<file path="src/rtl/fifo_stream_reader_if.sv">
// rtl/fifo_stream_reader_if.sv - FIFO read-port and output-stream bundle for fifo_stream_reader
interface fifo_stream_reader_if #(
  parameter int DATA_WIDTH = 8
) ();
  logic                  fifo_rd_en;
  logic [DATA_WIDTH-1:0] fifo_dout;
  logic                  fifo_empty;
  logic                  fifo_full;
  logic                  fifo_wr_en;
  logic                  flush;
  logic                  m_valid;
  logic [DATA_WIDTH-1:0] m_data;
  logic                  m_ready;
  logic [1:0]            buf_count;

  modport master (
    output fifo_rd_en,
    input  fifo_dout,
    input  fifo_empty,
    input  fifo_full,
    input  fifo_wr_en,
    input  flush,
    output m_valid,
    output m_data,
    input  m_ready,
    output buf_count
  );

  modport slave (
    input  fifo_rd_en,
    output fifo_dout,
    output fifo_empty,
    output fifo_full,
    output fifo_wr_en,
    output flush,
    input  m_valid,
    input  m_data,
    output m_ready,
    input  buf_count
  );
endinterface

</file>
<file path="src/rtl/fifo_stream_reader.sv">
// rtl/fifo_stream_reader.sv - FIFO read master with 2-entry skid buffer presenting a valid/ready stream
module fifo_stream_reader #(
  parameter int DATA_WIDTH = 8
) (
  input logic                 clk,
  input logic                 rst_n,
  fifo_stream_reader_if.master bus
);

  logic [DATA_WIDTH-1:0] entry [2];
  logic                  head;
  logic                  tail;
  logic                  inflight;
  logic [1:0]            count;

  logic                  pop;
  logic                  push;
  logic                  want_read;
  logic                  rd_en;
  logic [2:0]            occ_next;

  // Credit counts words already buffered plus the one still in the FIFO pipeline,
  // so a read is only issued when its data is guaranteed a free slot.
  always_comb begin
    pop       = (count != 2'd0) && bus.m_ready;
    push      = inflight && !bus.flush;
    occ_next  = {1'b0, count} + {2'b00, inflight} - {2'b00, pop};
    want_read = (occ_next < 3'd2);
    rd_en     = rst_n && want_read && !bus.fifo_empty
                && !(bus.fifo_full && bus.fifo_wr_en) && !bus.flush;
  end

  assign bus.fifo_rd_en = rd_en;
  assign bus.m_valid    = (count != 2'd0);
  assign bus.m_data     = entry[head];
  assign bus.buf_count  = count;

  always_ff @(posedge clk or negedge rst_n) begin
    if (!rst_n) begin
      entry[0] <= '0;
      entry[1] <= '0;
      head     <= 1'b0;
      tail     <= 1'b0;
      count    <= 2'd0;
      inflight <= 1'b0;
    end else begin
      inflight <= rd_en;
      if (bus.flush) begin
        // Realign head to tail so the next captured word becomes the head.
        count <= 2'd0;
        head  <= tail;
      end else begin
        if (push) begin
          entry[tail] <= bus.fifo_dout;
          tail        <= ~tail;
        end
        if (pop) begin
          head <= ~head;
        end
        count <= count + {1'b0, push} - {1'b0, pop};
      end
    end
  end

endmodule

</file>
<file path="src/flat_wrapper.sv">
// flat-port wrapper written by rule: the top's interface ports become plain ports
module fifo_stream_reader_flat 
#(
  parameter int DATA_WIDTH = 8
)
  (clk, rst_n, bus_fifo_rd_en, bus_fifo_dout, bus_fifo_empty, bus_fifo_full, bus_fifo_wr_en, bus_flush, bus_m_valid, bus_m_data, bus_m_ready, bus_buf_count);
  fifo_stream_reader_if #(.DATA_WIDTH(DATA_WIDTH)) bus_i ();
  input logic clk;
  input logic rst_n;
  output wire logic [$bits(bus_i.fifo_rd_en)-1:0] bus_fifo_rd_en;
  input wire logic [$bits(bus_i.fifo_dout)-1:0] bus_fifo_dout;
  input wire logic [$bits(bus_i.fifo_empty)-1:0] bus_fifo_empty;
  input wire logic [$bits(bus_i.fifo_full)-1:0] bus_fifo_full;
  input wire logic [$bits(bus_i.fifo_wr_en)-1:0] bus_fifo_wr_en;
  input wire logic [$bits(bus_i.flush)-1:0] bus_flush;
  output wire logic [$bits(bus_i.m_valid)-1:0] bus_m_valid;
  output wire logic [$bits(bus_i.m_data)-1:0] bus_m_data;
  input wire logic [$bits(bus_i.m_ready)-1:0] bus_m_ready;
  output wire logic [$bits(bus_i.buf_count)-1:0] bus_buf_count;
  assign bus_fifo_rd_en = bus_i.fifo_rd_en;
  assign bus_i.fifo_dout = bus_fifo_dout;
  assign bus_i.fifo_empty = bus_fifo_empty;
  assign bus_i.fifo_full = bus_fifo_full;
  assign bus_i.fifo_wr_en = bus_fifo_wr_en;
  assign bus_i.flush = bus_flush;
  assign bus_m_valid = bus_i.m_valid;
  assign bus_m_data = bus_i.m_data;
  assign bus_i.m_ready = bus_m_ready;
  assign bus_buf_count = bus_i.buf_count;
  fifo_stream_reader #(.DATA_WIDTH(DATA_WIDTH)) u_core (.clk(clk), .rst_n(rst_n), .bus(bus_i));
endmodule
</file>
<file path="config.mk">
export PLATFORM = asap7
export DESIGN_NAME = fifo_stream_reader_flat
export DESIGN_NICKNAME = d
export VERILOG_FILES = /design/src/rtl/fifo_stream_reader_if.sv /design/src/rtl/fifo_stream_reader.sv /design/src/flat_wrapper.sv
export SDC_FILE = /design/constraint.sdc
export NUM_CORES = 1
export LEC_CHECK = 0
export ABC_CLOCK_PERIOD_IN_PS = 270
export BUFFER_PORTS_ARGS = -buffer_cell BUFx4_ASAP7_75t_R
export CELL_PAD_IN_SITES_DETAIL_PLACEMENT = 1
export CELL_PAD_IN_SITES_GLOBAL_PLACEMENT = 1
export CORE_MARGIN = 1
export CORE_UTILIZATION = 43
export CORNER = TC
export DETAILED_ROUTE_END_ITERATION = 8
export HOLD_SLACK_MARGIN = 3.0
export PLACE_DENSITY_LB_ADDON = 0.1
export SYNTH_ARGS = -nofsm -noshare
export SYNTH_HDL_FRONTEND = slang
export SYNTH_SLANG_ARGS = --single-unit
</file>
<file path="constraint.sdc">
# times in ps, capacitances in fF
create_clock -name clk -period 270 [get_ports clk]
set_input_delay 27 -clock clk [delete_from_list [all_inputs] [get_ports clk]]
set_output_delay 27 -clock clk [all_outputs]
set_load 1 [all_outputs]
</file>
---- After elaboration in Yosys (flattened, before gate mapping) ----
Index checks and enable logic that the tools add are counted.
cells by class
  add/subtract/negate cells ............... 4
  $lt $le $gt $ge ......................... 4
  mux-type cells .......................... 9
  bitwise operators ....................... 5
  reduce and logical (&&, ||, !) cells .... 14
operators with widths
  cell                                                        count
  2-to-1 mux 8 bit                                            4
  bitwise mux 16 bit                                          1
  demux 8 bit (select 1 bit)                                  1
  logical AND 1 bit                                           8
  greater-or-equal comparator 2 bit, second input constant    2
  NOT 1 -> 2 bit                                              2
  nonzero test 2 bit                                          2
  adder 2 x 1 -> 3 bit                                        1
  zero test 1 bit                                             3
  less-than comparator 3 x 2 -> 1 bit, second input constant  1
  NOT 1 bit                                                   3
  subtractor 3 x 1 -> 3 bit                                   1
  adder 2 x 1 -> 2 bit                                        1
  less-than comparator 2 x 1 -> 1 bit, second input constant  1
  2-to-1 mux 1 bit                                            2
  2-to-1 mux 2 bit                                            1
  AND reduction 2 bit                                         1
  subtractor 2 x 1 -> 2 bit                                   1
storage, ports and cells
  register bits ........................... 21
  input bits .............................. 15
  output and inout port bits .............. 12
  logic and storage cells ................. 42

---- Depth between registers and ports, before layout ----
  depth after elaboration ................. 8
  gate-level depth with buffers ........... 5
  gate-level depth less buffers ........... 3

---- Worst setup path before layout ----
Ideal clock, no wire load.
  kind .................................... register -> register
  start point ............................. reg u_core.count[0] (netlist: u_core.bus.buf_count[0])
  end point ............................... reg u_core.inflight
  library setup time ...................... 27.4 ps
  arrival ................................. 180.1 ps
  required time ........................... 242.6 ps
  path slack .............................. 62.6 ps
  stages on the path, launching flop included .. 4
  path buffers ............................ 0
  clock period less this slack ............ 207.4 ps
  cell sequence ........................... DFFASRHQNx1 -> OR2x2 -> AO22x2 -> AND5x1
on the way
  word-level cells in the longest chain between the ends .. 8
  elaborated cells between the ends (all ways) .. 9
  those cells by class .................... add/sub (2); order compare (1); reduce/logical (6)
ends and longest elaborated chain
  element                                                       RTL line                  text
  start, declared                                               fifo_stream_reader.sv:14  logic [1:0] count;
  start signal, assigned                                        fifo_stream_reader.sv:60  count <= count + {1'b0, push} - {1'b0, pop};
  branches (longest 2 deep; another with adder 2 x 1 -> 3 bit)  n/a
  subtractor 3 x 1 -> 3 bit *                                   fifo_stream_reader.sv:27  occ_next = {1'b0, count} + {2'b00, inflight} - {2'b00, pop};
  less-than comparator 3 x 2 -> 1 bit *                         fifo_stream_reader.sv:28  want_read = (occ_next < 3'd2);
  logical AND 1 bit * (2 in a row)                              fifo_stream_reader.sv:29  rd_en = rst_n && want_read && !bus.fifo_empty
  logical AND 1 bit * (2 in a row)                              fifo_stream_reader.sv:30  && !(bus.fifo_full && bus.fifo_wr_en) && !bus.flush;
  named net bus_fifo_rd_en                                      flat_wrapper.sv:10        output wire logic [$bits(bus_i.fifo_rd_en)-1:0] bus_fifo_rd_en;
  end signal, assigned                                          fifo_stream_reader.sv:47  inflight <= rd_en;
  end, declared                                                 fifo_stream_reader.sv:13  logic inflight;
Mark *: on every way through the listed nets, which the timed path passes.
A chain may end at the register's enable or synchronous reset.

---- Worst setup path after layout ----
  start point ............................. reg u_core.count[0] (netlist: u_core.bus.buf_count[0])
  end point ............................... out bus_fifo_rd_en
on the way
  word-level cells in the longest chain between the ends .. 8
  elaborated cells between the ends (all ways) .. 9
  those cells by class .................... add/sub (2); order compare (1); reduce/logical (6)
ends and longest elaborated chain
  element                                                       RTL line
  branches (longest 2 deep; another with adder 2 x 1 -> 3 bit)  n/a
  subtractor 3 x 1 -> 3 bit *                                   fifo_stream_reader.sv:27
  less-than comparator 3 x 2 -> 1 bit *                         fifo_stream_reader.sv:28
  logical AND 1 bit * (2 in a row)                              fifo_stream_reader.sv:29
  logical AND 1 bit * (2 in a row)                              fifo_stream_reader.sv:30
  end, declared                                                 flat_wrapper.sv:10
Mark *: on every way between the ends.

==> run_results.csv <==
group,metric,value,unit
placed_design,io_buffers,26,
global_routing,overflow,0,
clock_tree,cts.sinks,21,
synth,syn_area,16.04,um2
setup_path,crit_path_start_kind,"flip-flop",
pwr,ir_drop,5.471,mV
route,wl_per_cell,1.526,um
finish,nets,187,
route,wl,328,um
route,dr_wl_m3,161,um
route,ant_nets,0,
setup_path,crit_type,"flip-flop to primary output",
placed_design,postPlaceCellArea,20.48,um2
pwr,leakagePower,16.03,nW
timing,clock_skew,2.468,ps
global_routing,grt_max_degree,22,
global_routing,grt_pass1_wl,550,um
global_routing,grt_usage,0.06510,
setup_path,cp_max_fo,3,
floorplan,die-area,65.72,um2
floorplan,die_h,8.107,um
timing,relSlewSlack,0.5662,
finish,fillers,275,
floorplan,start_util,0.4464,
timing,fmax,3827,MHz
timing,fin_crit,261.3,ps
finish,diodes,0,
clock_tree,clk_pin_slew,35,ps
synth,synth-seq-area-share,0.4964,
synth,ys_warn_count,1,
timing,hold_viol_final,0,
clock_tree,cts_tree,"done",
floorplan,die_w,8.107,um
setup_path,crit_arrival,234,ps
floorplan,core_area,35.93,um2
global_routing,grt_pass1_vias,1218,
setup_path,endpoint_kind,"primary output",
clock_tree,cts_root_buf,"BUFx2",
route,via_count,1181,
clock_tree,h-tree-depth,1,
timing,fin_crit_sh,0.9677,
timing,fin_setup_tns,0,ps
timing,rsz0062_at_grt,"false",
placed_design,hpwl,226.3,um
route,wl_m2,135,um
synth,synth_cell_types,24,
route,drc,0,
worst_hold_path,min_path_type,"input port to flip-flop",
route,vias_per_cell,5.493,
clock_tree,clockBufferDepth,2,
timing,setup_viol,0,
job,cap_violations,0,
placed_design,gp_congestion,0.5019,
finish,postLayoutCellArea,22.16,um2
synth,synth_compound_area_frac,0.2082,
route,m4_wirelength,14,um
timing,slew_viol_final,0,
floorplan,rows,22,
synth,synth-seq-cells,21,
synth,synth_fa_ha_area_frac,0,
route,initialDrtViolationCount,35,
timing,tightest_slew,138.8,ps
pwr,total_power,0.0004120,W
synth,syn_inst,109,
finish,drive_above_1_share,0.4269,
setup_path,cp.required,243,ps
pwr,power_density,18590,nW/um2
floorplan,ios,27,
finish,area_growth,38.18,%
run_status,status,"complete, no violations",
finish,fin_cells,215,
synth,synthXorXnorAreaFrac,0.01000,
clock_tree,numCtsBuffers,3,
synth,synth_comb_area_leader,"compound AO/OA/AOI/OAI gates",
clock_tree,clk_latency,47,ps
synth,synth-simple-area-share,0.2073,
finish,utilization,0.6169,
synth,avgSynthCellArea,0.1471,um2
placed_design,place_inst,197,
route,drt_pass1_iterations,2,
[path summary, 6_finish.rpt]
path,slack [ps],end,startpoint,depth (start not counted)
setup / recovery,9,bus_fifo_rd_en,u_core.bus.buf_count[0]$_DFF_PN0_,4
hold / removal,13,u_core.inflight$_DFF_PN0_,bus_fifo_empty,3
setup reg to reg,35,u_core.entry[7]$_DFFE_PN0P_,u_core.inflight$_DFF_PN0_,3
hold reg to reg,68,u_core.entry[13]$_DFFE_PN0P_,u_core.entry[13]$_DFFE_PN0P_,2
max in group asynchronous,219,u_core.bus.buf_count[0]$_DFF_PN0_,rst_n,3
min in group asynchronous,21,u_core.entry[15]$_DFFE_PN0P_,rst_n,3
[state kept, by name, summed over array words and instances (netlist names)]
register and flops:
u_core.bus.buf_count 2, u_core.tail 1, u_core.inflight 1, u_core.head 1, u_core.entry 16
[kinds of logic (layout without fill, tap and decap cells)]
| family | count (synthesis) | in the layout |
|---|---|---|
| DFF | 21 | 21 |
| xor gates and xnor gates | 1 | 1 |
| other | 1 | 21 |
| AOI/OAI and AO/OA | 32 | 32 |
| and+or+nand+nor | 36 | 36 |
| buffers and inverters | 18 | 60 |
[worst max-delay path: stages, from the launching register on]
cell         delay (ps)
DFFASRHQNx1          72
OR2x2                29
AO22x2               27
AND5x2               39
BUFx4f               19
[Yosys cell counts]
master / count / area (um2)
AND5x1: 1 / 0.1166
OA21x2: 17 / 1.735
NAND2x1: 19 / 1.662
AND2x2: 1 / 0.08748
NAND2x2: 2 / 0.2916
INVx2: 1 / 0.05832
BUFx6f: 1 / 0.1458
NOR2x1: 2 / 0.1750
INVx1: 12 / 0.5249
AO22x2: 1 / 0.1458
OAI21x1: 1 / 0.1166
AND3x1: 7 / 0.6124
OR2x2: 1 / 0.08748
AND4x1: 1 / 0.1021
AOI211x1: 2 / 0.3499
AO21x1: 10 / 0.8748
BUFx12f: 1 / 0.2624
DFFASRHQNx1: 21 / 7.961
TIEHIx1: 1 / 0.04374
OR4x1: 1 / 0.1021
XNOR2x2: 1 / 0.1604
OA211x2: 1 / 0.1166
OR3x1: 1 / 0.08748
BUFx2: 3 / 0.2187
[power by group]
| part | leakage, nW | internal, W | switching [W] |
|---|---|---|---|
| Combinational | 11.9 | 0.000114 | 0.0000779 |
| Clock | 0.512 | 0.0000270 | 0.0000288 |
| Sequential | 3.66 | 0.000141 | 0.0000229 |
| Total | 16.0 | 0.000282 | 0.000130 |
[per-layer routing]
metal | track usage | up-vias | share of wire
M2 | 0.1439 | 660 | 0.41
M5 | 0.02621 | 0 | 0.046
M6 | 0 | 0 | 0
M1 | - | 461 | -
M3 | 0.1322 | 46 | 0.49
M4 | 0.01623 | 14 | 0.043
M7 | 0 | - | 0
[timing repair]
| item | CTS | global route |
|---|---|---|
| resized for setup | 0 | 2 |
| endpoints found under the hold margin | 28 | 2 |
| endpoints found under the setup margin | 1 | 1 |
| pin swaps | 1 | 3 |
| hold buffers | 9 | 2 |
| setup buffers | 3 | 0 |
[layout by cell type, fill, tap and decap left out, types with 2 or more instances in the layout]
master / count
AND3x1: 7
AO21x1: 10
AOI211x1: 2
BUFx2: 14
BUFx3: 6
BUFx4: 25
DFFASRHQNx1: 21
INVx1: 12
NAND2x1: 19
NAND2x2: 2
NOR2x1: 2
OA21x2: 17
TIEHIx1: 21
[cell type report]
type / count / area (um2) / share of cell area
Inverter: 13 / 0.5832 / 0.02632
Sequential cell: 21 / 7.961 / 0.3592
Tie cell: 21 / 0.9185 / 0.04145
Multi-Input combinational cell: 69 / 6.998 / 0.3158
Tap cell: 44 / 1.283 / 0.05789
Clock buffer: 4 / 0.4228 / 0.01908
Timing Repair Buffer: 43 / 3.995 / 0.1803
[metrics by stage]
stage          hold slack, ps  worst slack, ps
2_1_floorplan           5.837            62.56
6_report                13.46            8.714
3_5_place_dp            38.91            41.57
5_1_grt                 11.94            2.180
3_3_place_gp            38.43            46.15
4_1_cts                 4.671           0.6285
No activity file was read; power rests on OpenSTA's default activity.
